File: src/rtl/ap_ctrl_driver.sv
// ---------------------------------------------------------------------------
// ap_ctrl_driver
//   Drives an HLS core through its ap_ctrl_hs / ap_ctrl_chain handshake for a
//   batch of cmd_num transactions, and collects simple performance statistics
//   for the batch. An idle-cycle watchdog parks the block in an error state if
//   the core stops responding. Software leaves that state with 'clear'.
//
// Ports
//   clock         rising-edge clock
//   reset         asynchronous active-low reset (deassertion synchronised)
//   cmd_valid     request to run a batch
//   cmd_num       number of transactions in the batch
//   cmd_ready     high when a batch can be accepted (IDLE)
//   ap_start      start to the core
//   ap_continue   continue to the core
//   ap_ready      core accepted inputs
//   ap_done       core completed a transaction
//   busy          batch in progress
//   started_cnt   number of ap_start & ap_ready handshakes
//   done_cnt      number of counted ap_done pulses (saturates at cmd_num)
//   first_lat     cycles from accept to the first ap_done
//   last_ii       cycles between the two most recent ready handshakes
//   total_cycles  cycles from accept to the final ap_done
//   finish        one-cycle pulse at batch end (success or timeout)
//   error         sticky watchdog timeout flag
//   clear         synchronous clear of error, returns ERR to IDLE
// ---------------------------------------------------------------------------
module ap_ctrl_driver #(
    parameter int CNT_W   = 32,
    parameter int NUM_W   = 16,
    parameter int TIMEOUT = 4096
) (
    input  logic             clock,
    input  logic             reset,
    input  logic             cmd_valid,
    input  logic [NUM_W-1:0] cmd_num,
    output logic             cmd_ready,
    output logic             ap_start,
    output logic             ap_continue,
    input  logic             ap_ready,
    input  logic             ap_done,
    output logic             busy,
    output logic [NUM_W-1:0] started_cnt,
    output logic [NUM_W-1:0] done_cnt,
    output logic [CNT_W-1:0] first_lat,
    output logic [CNT_W-1:0] last_ii,
    output logic [CNT_W-1:0] total_cycles,
    output logic             finish,
    output logic             error,
    input  logic             clear
);

    localparam int WD_W = $clog2(TIMEOUT + 1);

    typedef enum logic [1:0] {
        ST_IDLE  = 2'd0,
        ST_RUN   = 2'd1,
        ST_DRAIN = 2'd2,
        ST_ERR   = 2'd3
    } state_t;

    // Unsigned increment that sticks at all-ones instead of wrapping.
    function automatic logic [CNT_W-1:0] sat_inc(input logic [CNT_W-1:0] v);
        return (&v) ? v : v + CNT_W'(1);
    endfunction

    // Reset synchroniser
    logic [1:0] rst_sync_r;
    logic       rst_int_n_s;

    // FSM
    state_t state_r;
    state_t state_nxt_s;

    // Batch bookkeeping
    logic [NUM_W-1:0] num_r;
    logic [NUM_W-1:0] started_r;
    logic [NUM_W-1:0] done_r;
    logic [CNT_W-1:0] tc_r;
    logic [CNT_W-1:0] first_lat_r;
    logic [CNT_W-1:0] last_ii_r;
    logic [CNT_W-1:0] last_hs_r;
    logic [WD_W-1:0]  wd_r;

    // Registered outputs
    logic cmd_ready_r;
    logic ap_start_r;
    logic ap_continue_r;
    logic busy_r;
    logic finish_r;
    logic error_r;

    // Combinational helpers
    logic             active_s;
    logic             accept_s;
    logic             zero_cmd_s;
    logic             hs_s;
    logic             done_evt_s;
    logic             wd_hit_s;
    logic [NUM_W-1:0] started_nxt_s;
    logic [NUM_W-1:0] done_nxt_s;
    logic [CNT_W-1:0] tc_inc_s;
    logic             cmd_ready_nxt_s;
    logic             ap_start_nxt_s;
    logic             ap_continue_nxt_s;
    logic             busy_nxt_s;
    logic             finish_nxt_s;
    logic             error_nxt_s;

    // Assertion is asynchronous; release ripples through two flops so the
    // core logic leaves reset cleanly on a clock edge.
    always_ff @(posedge clock or negedge reset) begin
        if (!reset) begin
            rst_sync_r <= 2'b00;
        end else begin
            rst_sync_r <= {rst_sync_r[0], 1'b1};
        end
    end

    assign rst_int_n_s = rst_sync_r[1];

    assign active_s      = (state_r == ST_RUN) || (state_r == ST_DRAIN);
    assign accept_s      = (state_r == ST_IDLE) && cmd_valid;
    assign zero_cmd_s    = (cmd_num == {NUM_W{1'b0}});
    // ap_start_r is only ever high in RUN, so this is a RUN-only handshake.
    assign hs_s          = ap_start_r && ap_ready;
    // Dones past the latched count are dropped so done_cnt saturates at num.
    assign done_evt_s    = active_s && ap_done && (done_r < num_r);
    assign started_nxt_s = hs_s ? started_r + NUM_W'(1) : started_r;
    assign done_nxt_s    = done_evt_s ? done_r + NUM_W'(1) : done_r;
    assign tc_inc_s      = sat_inc(tc_r);
    // Any ap_done (even an ignored surplus one) counts as core activity.
    assign wd_hit_s      = active_s && !hs_s && !ap_done &&
                           (wd_r == WD_W'(TIMEOUT - 1));

    // Next-state and next-output decode; outputs follow the next state so
    // they can be registered without an extra cycle of lag.
    always_comb begin
        state_nxt_s = state_r;
        case (state_r)
            ST_IDLE: begin
                if (accept_s && !zero_cmd_s) begin
                    state_nxt_s = ST_RUN;
                end else begin
                    state_nxt_s = ST_IDLE;
                end
            end
            ST_RUN: begin
                if (done_nxt_s == num_r) begin
                    state_nxt_s = ST_IDLE;
                end else if (wd_hit_s) begin
                    state_nxt_s = ST_ERR;
                end else if (started_nxt_s == num_r) begin
                    state_nxt_s = ST_DRAIN;
                end else begin
                    state_nxt_s = ST_RUN;
                end
            end
            ST_DRAIN: begin
                if (done_nxt_s == num_r) begin
                    state_nxt_s = ST_IDLE;
                end else if (wd_hit_s) begin
                    state_nxt_s = ST_ERR;
                end else begin
                    state_nxt_s = ST_DRAIN;
                end
            end
            ST_ERR: begin
                if (clear) begin
                    state_nxt_s = ST_IDLE;
                end else begin
                    state_nxt_s = ST_ERR;
                end
            end
            default: begin
                state_nxt_s = ST_IDLE;
            end
        endcase

        cmd_ready_nxt_s   = (state_nxt_s == ST_IDLE);
        ap_continue_nxt_s = (state_nxt_s == ST_RUN) || (state_nxt_s == ST_DRAIN);
        busy_nxt_s        = ap_continue_nxt_s;
        error_nxt_s       = (state_nxt_s == ST_ERR);
        // On accept the started count restarts from zero, so start is owed.
        if (state_nxt_s != ST_RUN) begin
            ap_start_nxt_s = 1'b0;
        end else if (accept_s) begin
            ap_start_nxt_s = 1'b1;
        end else begin
            ap_start_nxt_s = (started_nxt_s < num_r);
        end
        // Pulse on zero-length accept, normal completion, or watchdog entry.
        finish_nxt_s = (accept_s && zero_cmd_s) ||
                       (active_s && (state_nxt_s == ST_IDLE)) ||
                       (active_s && (state_nxt_s == ST_ERR));
    end

    // FSM state register.
    always_ff @(posedge clock or negedge rst_int_n_s) begin
        if (!rst_int_n_s) begin
            state_r <= ST_IDLE;
        end else begin
            state_r <= state_nxt_s;
        end
    end

    // Output registers.
    always_ff @(posedge clock or negedge rst_int_n_s) begin
        if (!rst_int_n_s) begin
            cmd_ready_r   <= 1'b1;
            ap_start_r    <= 1'b0;
            ap_continue_r <= 1'b0;
            busy_r        <= 1'b0;
            finish_r      <= 1'b0;
            error_r       <= 1'b0;
        end else begin
            cmd_ready_r   <= cmd_ready_nxt_s;
            ap_start_r    <= ap_start_nxt_s;
            ap_continue_r <= ap_continue_nxt_s;
            busy_r        <= busy_nxt_s;
            finish_r      <= finish_nxt_s;
            error_r       <= error_nxt_s;
        end
    end

    // Batch counters, statistics and watchdog. Everything freezes outside
    // RUN/DRAIN so results stay readable until the next accept.
    always_ff @(posedge clock or negedge rst_int_n_s) begin
        if (!rst_int_n_s) begin
            num_r       <= {NUM_W{1'b0}};
            started_r   <= {NUM_W{1'b0}};
            done_r      <= {NUM_W{1'b0}};
            tc_r        <= {CNT_W{1'b0}};
            first_lat_r <= {CNT_W{1'b0}};
            last_ii_r   <= {CNT_W{1'b0}};
            last_hs_r   <= {CNT_W{1'b0}};
            wd_r        <= {WD_W{1'b0}};
        end else if (accept_s) begin
            num_r       <= cmd_num;
            started_r   <= {NUM_W{1'b0}};
            done_r      <= {NUM_W{1'b0}};
            tc_r        <= {CNT_W{1'b0}};
            first_lat_r <= {CNT_W{1'b0}};
            last_ii_r   <= {CNT_W{1'b0}};
            last_hs_r   <= {CNT_W{1'b0}};
            wd_r        <= {WD_W{1'b0}};
        end else if (active_s) begin
            started_r <= started_nxt_s;
            done_r    <= done_nxt_s;
            tc_r      <= tc_inc_s;
            if (hs_s || ap_done) begin
                wd_r <= {WD_W{1'b0}};
            end else begin
                wd_r <= wd_r + WD_W'(1);
            end
            // tc_inc_s is the cycle index of this edge, counting accept as 0.
            if (done_evt_s && (done_r == {NUM_W{1'b0}})) begin
                first_lat_r <= tc_inc_s;
            end else begin
                first_lat_r <= first_lat_r;
            end
            if (hs_s) begin
                last_hs_r <= tc_inc_s;
                if (started_r != {NUM_W{1'b0}}) begin
                    last_ii_r <= tc_inc_s - last_hs_r;
                end else begin
                    last_ii_r <= last_ii_r;
                end
            end else begin
                last_hs_r <= last_hs_r;
                last_ii_r <= last_ii_r;
            end
        end else begin
            num_r       <= num_r;
            started_r   <= started_r;
            done_r      <= done_r;
            tc_r        <= tc_r;
            first_lat_r <= first_lat_r;
            last_ii_r   <= last_ii_r;
            last_hs_r   <= last_hs_r;
            wd_r        <= wd_r;
        end
    end

    assign cmd_ready    = cmd_ready_r;
    assign ap_start     = ap_start_r;
    assign ap_continue  = ap_continue_r;
    assign busy         = busy_r;
    assign finish       = finish_r;
    assign error        = error_r;
    assign started_cnt  = started_r;
    assign done_cnt     = done_r;
    assign first_lat    = first_lat_r;
    assign last_ii      = last_ii_r;
    assign total_cycles = tc_r;

endmodule

File: config.mk
export PLATFORM = ihp-sg13g2
export DESIGN_NAME = ap_ctrl_driver
export DESIGN_NICKNAME = d
export VERILOG_FILES = /design/src/rtl/ap_ctrl_driver.sv
export SDC_FILE = /design/constraint.sdc
export NUM_CORES = 1
export LEC_CHECK = 0
export BUFFER_PORTS_ARGS = -buffer_cell sg13g2_buf_4
export CORE_MARGIN = 20
export CORE_UTILIZATION = 55
export DETAILED_ROUTE_END_ITERATION = 8
export HOLD_SLACK_MARGIN = 0.1
export MAX_ROUTING_LAYER = Metal4
export PLACE_DENSITY = 0.8
export SYNTH_ARGS = -nofsm -noshare
export SYNTH_HDL_FRONTEND = slang
export SYNTH_SLANG_ARGS = --single-unit
File: constraint.sdc
create_clock -name clock -period 8.3 [get_ports clock]
set_input_delay 1.66 -clock clock [delete_from_list [all_inputs] [get_ports clock]]
set_output_delay 1.66 -clock clock [all_outputs]
set_load 0.02 [all_outputs]
==> flow_summary.yaml, run 1 <==
status:
  outcome: "finished, violations left"
  failed_checks: "fanout limit"
synthesis:
  ys_seq_elements: 198
  yosys.cell_count.top_type: "sg13g2_dfrbpq_1"
  synth_top_cells_by_count: "198 x sg13g2_dfrbpq_1, 178 x sg13g2_o21ai_1, 167 x sg13g2_nand2_1"
  post_synth_num_cell_types: 33
  postSynthNetCount: 1662
  synth_top_area_share_pct: 41.4
  synth_warnings: 1
  mappedNetlistArea_sq_um: 23400
  syn_avg_cell_area_sq_um: 14.3
  synthesis.instances: 1640
  synth-seq-area-share_pct: 41.4
  dominantRegCellSynth: "sg13g2_dfrbpq_1"
  synth_area_leaders: "sg13g2_dfrbpq_1 41%, sg13g2_o21ai_1 6.9%, sg13g2_nand2_1 5.2%, sg13g2_buf_1 4.7%, sg13g2_nor2_1 4.6%"
  synth_top_area_cell: "sg13g2_dfrbpq_1"
timing:
  period_needed_ns: 4.35
  worst_clock_skew_ns: 0.0104
  tightest_slew_ns: 0.685
  timing.final.ws_setup_ns: 3.95
  setup_viol: 0
  finalMaxSlewViolations: 0
  worst_slew_margin_rel_pct: 72.7
  post-route-period-util_pct: 52.4
  drv_fanout: 1
  setup_total_negative_slack_ns: 0
  max_freq_ghz: 0.230
  timing.final.hold_violations: 0
  setup_repair_after_global_routing_missed_its_margin: "false"
routing:
  remaining_routing_drc_violations: 0
  via_count: 12300
  detail_route.vias_per_cell: 6.83
  detailedRoute.firstIterationViolations: 936
  drt_wl_total_mm: 52.9
  antenna_left: 0
  routedWlPerCell_um: 29.3
  drt-pass1-iter-count: 5
placed_design:
  cell_area_after_placement_sq_um: 25200
  gp_congestion: 0.655
  io_buffers: 155
  dp_hpwl_mm: 41.5
  place.detailed.instances: 1753
  place_worst_setup_slack_ns: 3.64
global_route:
  grt_antenna_before_repair: 0
  grt.overflow.total: 0
  grt_start_max_net_pins: 17
  vias_in_the_first_global_route: 12100
  grtUsageTotal_pct: 15.5
  grt_first_pass_wirelength_mm: 81.9
layout:
  areaGrowthSynthToFinish_pct: 14.2
  drive_above_1_share_pct: 11.7
  antenna-diode-count: 0
  finish.net_count: 1826
  post_layout_nonfiller_instances: 1808
  layout.cell_area.non_filler_sq_um: 26800
cts:
  post_cts.resized_instances: 0
  clk-insertion-delay-late_ns: 0.38
  hold_buffers: 0
  cts-root-to-sink-buffers: 3
  cts_inserted_buffers: 49
  reg_clk_slew_reported_paths_ns: 0.03
  numClockSinks: 198
  htreeDepth: 5
  clock_tree_from_tritoncts: "built"
  cts_setup_buffers: 0
  cts_root_buf: "sg13g2_buf_8"
power:
  power.net_switching_mw: 1.78
  power.sequential.fraction_pct: 38.9
  vdd_drop_max_mv: 3.62
  cell_internal_pwr_mw: 3.27
  power.density_cell_area_nw_per_um2: 189
  pwr-share-comb_pct: 43.7
  switching_share_pct: 35.2
  pwr-share-clk_pct: 17.3
  power.leakage_nw: 1090
  power.total_mw: 5.05
die:
  core-area_sq_um: 41300
  dieWidth_um: 246
  die_area_sq_um: 60700
  floorplan.io_pins: 156
  die_h_um: 246
  well_tap_count: 0
  row_count: 53
  floorplan.initialDensity_pct: 56.8
worst_setup_path:
  critical_path.max_stage_delay_ns: 0.37
  cpMostUsedCell: "sg13g2_o21ai_1"
  cp-end-kind: "flip-flop"
  timing.critical_path.cells: "buf_4 > and4_1 > and4_1 > and4_1 > and2_1 > and3_1 > and2_1 > and2_1 > nand3_1 > a21oi_1 > o21ai_1 > or3_1 > o21ai_1 > o21ai_1 > a221oi_1 > a22oi_1 > o21ai_1"
  cp.required_ns: 8.53
  worst-path-max-fanout: 8
  critPathSlowestCell: "sg13g2_a221oi_1"
  crit_path_kind: "primary input to flip-flop"
  crit_arrival_ns: 4.58
  crit_path_start_kind: "primary input"
run:
  max_cap_viol_count: 0
hold_path:
  worst_hold_path_type: "flip-flop to flip-flop"
[cells by family after synthesis]
family / share of synthesized area, %
multiplexers: 2.32
XOR/XNOR: 6.44
other: 0.0310
flip-flops: 41.4
AND/OR/NAND/NOR: 25.8
buffers and inverters: 7.82
AO/OA/AOI/OAI: 16.2
[through the flow]
stage	hold slack, ns	util, %
3_3_place_gp	0.185	61.2
3_5_place_dp	0.184	61.2
6_report	0.193	64.9
4_1_cts	0.193	64.9
5_1_grt	0.201	64.9
2_1_floorplan	0.184	-
[routing by layer]
layer / vias up / global-route usage, % / wire (um)
Metal5: - / - / 0
Metal4: 0 / 0.235 / 2750
Metal3: 487 / 18.7 / 24600
Metal2: 5746 / 26.8 / 25500
Metal1: 6110 / - / -
[flip-flops by register name (all words and copies together), names as in the netlist, 2 cells and up]
signal and cells:
state_r 2, rst_sync_r 2, last_ii 32, total_cycles 32, started_cnt 16, last_hs_r 32
wd_r 13, num_r 16, done_cnt 16, first_lat 32
[worst paths after layout]
check / startpoint / to / slack (ns) / cells after the start
max: ap_ready / finish / 3.95 / 17
min in group asynchronous: rst_sync_r[1] / total_cycles[21] / 0.46 / 0
max in group asynchronous: rst_sync_r[1] / last_hs_r[1] / 6.75 / 4
max reg2reg: total_cycles[0] / last_ii[30] / 4.24 / 17
min: rst_sync_r[0] / rst_sync_r[1] / 0.19 / 0
min reg2reg: rst_sync_r[0] / rst_sync_r[1] / 0.19 / 0
[power by group through the flow]
| stage | registers (mW) | logic [mW] | clock network (mW) |
|---|---|---|---|
| 6_report | 1.97 | 2.21 | 0.876 |
| 5_1_grt | 2.00 | 2.40 | 0.913 |
| 4_1_cts | 1.97 | 2.20 | 0.878 |
| 3_5_place_dp | 1.97 | 2.18 | 0 |
| 3_3_place_gp | 1.97 | 2.12 | 0 |
| 2_1_floorplan | 1.99 | 1.49 | 0 |
[placed cells by master, fill, tap and decap left out, drive strengths merged]
cell type	instances
and3	8
nand2	167
dfrbpq	198
or4	5
a21o	22
tiehi	1
a21oi	88
nor4	29
nand2b	53
and2	47
a22oi	28
nand3b	4
or2	15
buf	348
mux2	30
nor3	46
xor2	31
or3	7
nor2b	30
inv	65
nand3	78
and4	17
xnor2	73
o21ai	178
a221oi	55
nand4	35
nor2	150
[layout make-up]
cell class | count | area (sq um)
Clock buffer | 49 | 1500
Fill cell | 2030 | 14500
Multi-Input combinational cell | 1196 | 11900
Tie cell | 1 | 7.26
Sequential cell | 198 | 9700
Inverter | 59 | 321
Timing Repair Buffer | 299 | 3290
Clock inverter | 6 | 32.7
[critical path, delay by kind of cell]
family	cells	cell delay, ns
buffers and inverters	1	0.07
AND/OR/NAND/NOR	9	1.83
AO/OA/AOI/OAI	7	1.02
Note: power is estimated with default switching activity, not from simulation.
==> run 2: changes to the inputs <==
- CORE_UTILIZATION: 55 -> 54
- PLACE_DENSITY: 0.8 -> 0.82
- clock period: 8.3 -> 3.9 ns (I/O delays scaled with it)
==> flow_summary.yaml, run 2 (same netlist as run 1, synthesis figures left out) <==
worst_setup_path:
  timing.critical_path.buf_inv: 3
  crit_arrival_ns: 3.62
  crit_path_start_kind: "flip-flop"
  cp-end-kind: "flip-flop"
  timing.critical_path.cells: "inv_1 > a221oi_1 > o21ai_1 > a221oi_1 > a21oi_1 > o21ai_1 > a21oi_1 > buf_1 > nor3_1 > mux2_1 > nand2b_1 > nor4_1 > nand3_1 > a221oi_1 > buf_1 > xor2_1"
  cp.required_ns: 4.15
  critical_path.max_stage_delay_ns: 0.31
  path_delay_family: "compound AO/OA/AOI/OAI gates"
  crit_path_kind: "flip-flop to flip-flop"
  worst-path-max-fanout: 7
  critPathSlowestCell: "sg13g2_nor3_1"
  cpMostUsedCell: "sg13g2_a221oi_1"
die:
  dieWidth_um: 248
  well_tap_count: 0
  die_area_sq_um: 61700
  row_count: 54
  die_h_um: 248
  core-area_sq_um: 42400
  floorplan.initialDensity_pct: 55.3
  floorplan.io_pins: 156
status:
  failed_checks: "fanout limit"
  outcome: "finished, violations left"
layout:
  layout.cell_area.non_filler_sq_um: 26800
  antenna-diode-count: 0
  layout.cells.most_common_list: "198 x sg13g2_dfrbpq_1, 178 x sg13g2_o21ai_1, 167 x sg13g2_nand2_1"
  finish.net_count: 1836
  mostFrequentLayoutCell: "sg13g2_dfrbpq_1"
  utilization_pct: 63.3
  areaGrowthSynthToFinish_pct: 14.5
  drive_above_1_share_pct: 11.8
routing:
  antenna_left: 0
  routedWlPerCell_um: 29.9
  detail_route.vias_per_cell: 6.90
  routedLengthmetal2_mm: 27.2
  remaining_routing_drc_violations: 0
  highest-signal-layer: "Metal4"
  detailedRoute.firstIterationViolations: 1041
  drt_wl_total_mm: 54.4
  drt-pass1-iter-count: 7
  via_count: 12500
  metal3WireLength_mm: 24.3
  detailroute.wirelength.metal4_mm: 2.88
cts:
  cts_inserted_buffers: 49
  numClockSinks: 198
  cts_root_buf: "sg13g2_buf_8"
  post_cts.resized_instances: 0
  hold_buffers: 0
  reg_clk_slew_reported_paths_ns: 0.03
  cts-root-to-sink-buffers: 3
  clock_tree_from_tritoncts: "built"
  htreeDepth: 5
  cts_setup_buffers: 0
  clk-insertion-delay-late_ns: 0.38
power:
  power.leakage_nw: 1150
  power.total_mw: 10.8
  vdd_drop_max_mv: 12.6
  power.density_cell_area_nw_per_um2: 404
timing:
  worst_clock_skew_ns: 0.0102
  worst_slew_margin_rel_pct: 69.2
  setup_viol: 0
  timing.final.hold_violations: 0
  drv_fanout: 1
  setup_repair_after_global_routing_missed_its_margin: "false"
  post-route-period-util_pct: 86.6
  setup_total_negative_slack_ns: 0
  holdWs_ns: 0.197
  period_needed_ns: 3.38
  max_freq_ghz: 0.296
  finalMaxSlewViolations: 0
  tightest_slew_ns: 0.773
hold_path:
  worst_hold_path_type: "flip-flop to flip-flop"
run:
  max_cap_viol_count: 0
global_route:
  vias_in_the_first_global_route: 12100
  grt.overflow.total: 0
  grt_antenna_before_repair: 0
  grt_start_max_net_pins: 17
  grtUsageTotal_pct: 15.8
  grt_first_pass_wirelength_mm: 83.5
placed_design:
  io_buffers: 155
  gp_congestion: 0.637
  dp_hpwl_mm: 41.9
  cell_area_after_placement_sq_um: 25300
run 2: path summary, 6_finish.rpt:
check	start	to	slack, ns	cells after the start
worst max-delay path	num_r[2]	busy	0.52	16
worst min-delay path	rst_sync_r[0]	rst_sync_r[1]	0.20	0
min in group asynchronous	rst_sync_r[1]	first_lat[24]	0.41	0
max in group asynchronous	rst_sync_r[1]	num_r[0]	2.36	5
worst min register to register	rst_sync_r[0]	rst_sync_r[1]	0.20	0
worst max register to register	num_r[2]	busy	0.52	16
run 2: routing by layer:
metal	global-route usage, %	up-vias
Metal1	-	6139
Metal2	28.7	5892
Metal3	17.8	511
Metal4	0.312	0
Metal5	-	-
run 2: area by class of cell:
class,instances,area [sq um]
clock buffer,49,1500
clock inverter,6,32.7
fill,2148,15600
inverter,59,321
multi-input combinational,1196,11900
sequential,198,9700
tie,1,7.26
timing repair buffer,309,3380
run 2: worst register-to-register path: cells and delay by family, from the launching register on:
kind	cells	stage delay (ns)
AO/OA/AOI/OAI	7	1.23
XOR/XNOR	1	0.13
buffers and inverters	3	0.50
flip-flops	1	0.24
multiplexers	1	0.23
AND/OR/NAND/NOR	4	0.92
run 2: stage by stage:
| step | std cells | setup slack [ns] |
|---|---|---|
| global route | 1818 | 0.273 |
| finish | 1818 | 0.524 |
| floorplan | 1640 | 0.227 |
| global placement | 1763 | 0.398 |
| detailed placement | 1763 | 0.341 |
| CTS | 1818 | 0.618 |
run 2: power breakdown:
| part | switching, mW | total [mW] | internal [mW] |
|---|---|---|---|
| Sequential | 0.470 | 4.19 | 3.72 |
| Combinational | 2.76 | 4.79 | 2.03 |
| Clock | 0.631 | 1.85 | 1.22 |
==> run 3: changes to the inputs <==
- ABC_AREA: default -> 1
- CORE_UTILIZATION: 54 -> 53
==> flow_summary.yaml, run 3 <==
status:
  outcome: "finished, violations left"
  failed_checks: "fanout limit, setup timing"
synthesis:
  ys_seq_elements: 198
  synthesis.instances: 1362
  synth_top_area_cell: "sg13g2_dfrbpq_1"
  synth_area_leaders: "sg13g2_dfrbpq_1 49%, sg13g2_nand2_1 8.7%, sg13g2_o21ai_1 6.7%, sg13g2_nor2_1 6.5%, sg13g2_inv_1 5.3%"
  yosys.cell_count.top_type: "sg13g2_nand2_1"
  synth-seq-area-share_pct: 49.3
  post_synth_num_cell_types: 32
  syn_avg_cell_area_sq_um: 14.5
  synth_top_cells_by_count: "237 x sg13g2_nand2_1, 198 x sg13g2_dfrbpq_1, 193 x sg13g2_inv_1"
  synth_top_area_share_pct: 49.3
  dominantRegCellSynth: "sg13g2_dfrbpq_1"
  synth_warnings: 1
  mappedNetlistArea_sq_um: 19700
  postSynthNetCount: 1384
timing:
  period_needed_ns: 4.36
  timing.final.hold_violations: 0
  setup_total_negative_slack_ns: -1.24
  worst_slew_margin_rel_pct: 72.7
  drv_fanout: 1
  finalMaxSlewViolations: 0
  worst_clock_skew_ns: 0.00655
  setup_repair_after_global_routing_missed_its_margin: "true"
  tightest_slew_ns: 0.685
  timing.final.ws_setup_ns: -0.462
  setup_viol: 9
  post-route-period-util_pct: 112
  max_freq_ghz: 0.229
layout:
  mostFrequentLayoutCell: "sg13g2_buf_1"
  drive_above_1_share_pct: 15.9
  finish.net_count: 1801
  antenna-diode-count: 0
  layout.cells.most_common_list: "248 x sg13g2_buf_1, 227 x sg13g2_nand2_1, 197 x sg13g2_inv_1"
  filler_cell_count: 1702
  layout.cell_area.non_filler_sq_um: 25100
  areaGrowthSynthToFinish_pct: 27.6
placed_design:
  io_buffers: 155
  cell_area_after_placement_sq_um: 23000
  gp_congestion: 0.683
  dp_hpwl_mm: 34.9
  place_worst_setup_slack_ns: -0.220
routing:
  detailedRoute.firstIterationViolations: 618
  drt_wl_total_mm: 44.9
  drt-pass1-iter-count: 5
  remaining_routing_drc_violations: 0
  via_count: 10700
  routedWlPerCell_um: 25.2
  antenna_left: 0
  detail_route.vias_per_cell: 6.01
cts:
  hold_buffers: 0
  htreeDepth: 5
  cts-root-to-sink-buffers: 3
  numClockSinks: 198
  cts_root_buf: "sg13g2_buf_8"
  reg_clk_slew_reported_paths_ns: 0.03
  clk-insertion-delay-late_ns: 0.38
  cts_inserted_buffers: 49
  clock_tree_from_tritoncts: "built"
worst_setup_path:
  crit_path_start_kind: "flip-flop"
  cp.required_ns: 4.14
  worst-path-max-fanout: 6
  crit_arrival_ns: 4.60
  cp-end-kind: "flip-flop"
  critPathSlowestCell: "sg13g2_nand4_1"
  critical_path.max_stage_delay_ns: 0.20
  crit_path_kind: "flip-flop to flip-flop"
  cpMostUsedCell: "sg13g2_buf_1"
die:
  row_count: 50
  well_tap_count: 0
  floorplan.initialDensity_pct: 54.1
  core-area_sq_um: 36400
  die_h_um: 233
  dieWidth_um: 233
  floorplan.io_pins: 156
  die_area_sq_um: 54200
global_route:
  grtUsageTotal_pct: 14.5
  grt.overflow.total: 0
  grt_first_pass_wirelength_mm: 67.0
  vias_in_the_first_global_route: 9871
  grt_antenna_before_repair: 0
  grt_start_max_net_pins: 17
hold_path:
  worst_hold_path_type: "flip-flop to flip-flop"
run:
  max_cap_viol_count: 0
-- run 3: cell types whose count changed in the layout (fill, tap and decap cells not counted), moves of 32 or more --
cell / before / now
sg13g2_nand2_2: 0 / 40
sg13g2_inv_1: 65 / 197
sg13g2_o21ai_1: 178 / 146
sg13g2_nand2_1: 167 / 227
sg13g2_buf_1: 152 / 248
sg13g2_and2_1: 47 / 7
sg13g2_nand3_1: 78 / 39
sg13g2_nor3_1: 46 / 12
sg13g2_a221oi_1: 55 / 2
sg13g2_nand2b_1: 53 / 21
-- run 3: through the flow --
stage,hold WS [ns],utilization (%),std cells
2_1_floorplan,0.184,-,1362
3_3_place_gp,0.186,63.4,1672
3_5_place_dp,0.188,63.4,1672
4_1_cts,0.196,67.6,1728
5_1_grt,0.197,69.1,1783
6_report,0.194,69.1,1783
-- run 3: worst max-delay path: cells and delay by family, from the launching register on --
family	cells	cell delay [ns]
xor+xnor	2	0.14
flops	1	0.18
buf+inv	31	2.38
compound gates	1	0.09
simple gates	12	1.46
-- run 3: logic make-up (layout without fill, tap and decap cells) --
kind of cell | after synthesis | in the layout | synth area share (%)
DFF | 198 | 198 | 49.3
and+or+nand+nor | 587 | 587 | 24.2
muxes | 34 | 34 | 3.13
buffers and inverters | 237 | 658 | 7.19
other | 1 | 1 | 0.0369
xor gates and xnor gates | 67 | 67 | 4.94
AOI/OAI and AO/OA | 238 | 238 | 11.2
-- run 3: routing by layer --
metal / vias to the layer above / GRT usage (%) / part of all wire (%) / wire [um]
Metal2: 4905 / 27.8 / 53 / 23800
Metal5: - / - / 0 / 0
Metal4: 0 / 0.113 / 6.0 / 2700
Metal1: 5370 / - / - / -
Metal3: 436 / 15.4 / 41 / 18400
-- run 3: layout make-up --
| type | count | area (sq um) | share of cell area, % |
|---|---|---|---|
| clock buffer | 49 | 1500 | 5.99 |
| clock inverter | 6 | 32.7 | 0.130 |
| inverter | 194 | 1060 | 4.22 |
| multi-input combinational | 926 | 8690 | 34.6 |
| sequential | 198 | 9710 | 38.6 |
| tie | 1 | 7.26 | 0.0289 |
| timing repair buffer | 409 | 4120 | 16.4 |
-- run 3: worst paths after layout --
path	start	to	slack [ns]	cells past startpoint
max	total_cycles[2]	last_ii[3]	-0.46	46
min	rst_sync_r[0]	rst_sync_r[1]	0.19	0
max reg2reg	total_cycles[2]	last_ii[3]	-0.46	46
min reg2reg	rst_sync_r[0]	rst_sync_r[1]	0.19	0
max in group asynchronous	rst_sync_r[1]	num_r[4]	2.34	5
min in group asynchronous	rst_sync_r[1]	state_r[0]	0.42	0
-- run 3: repair_timing --
action / CTS / global route
endpoints found under the setup margin: 4 / 16
setup buffers: 1 / 61
pin swaps: 0 / 13
gates resized for setup: 2 / 35
gates cloned: 0 / 0
Power of run 3 is not shown: default switching activity piles up to over one toggle a cycle in this logic, so the estimate is an artifact.
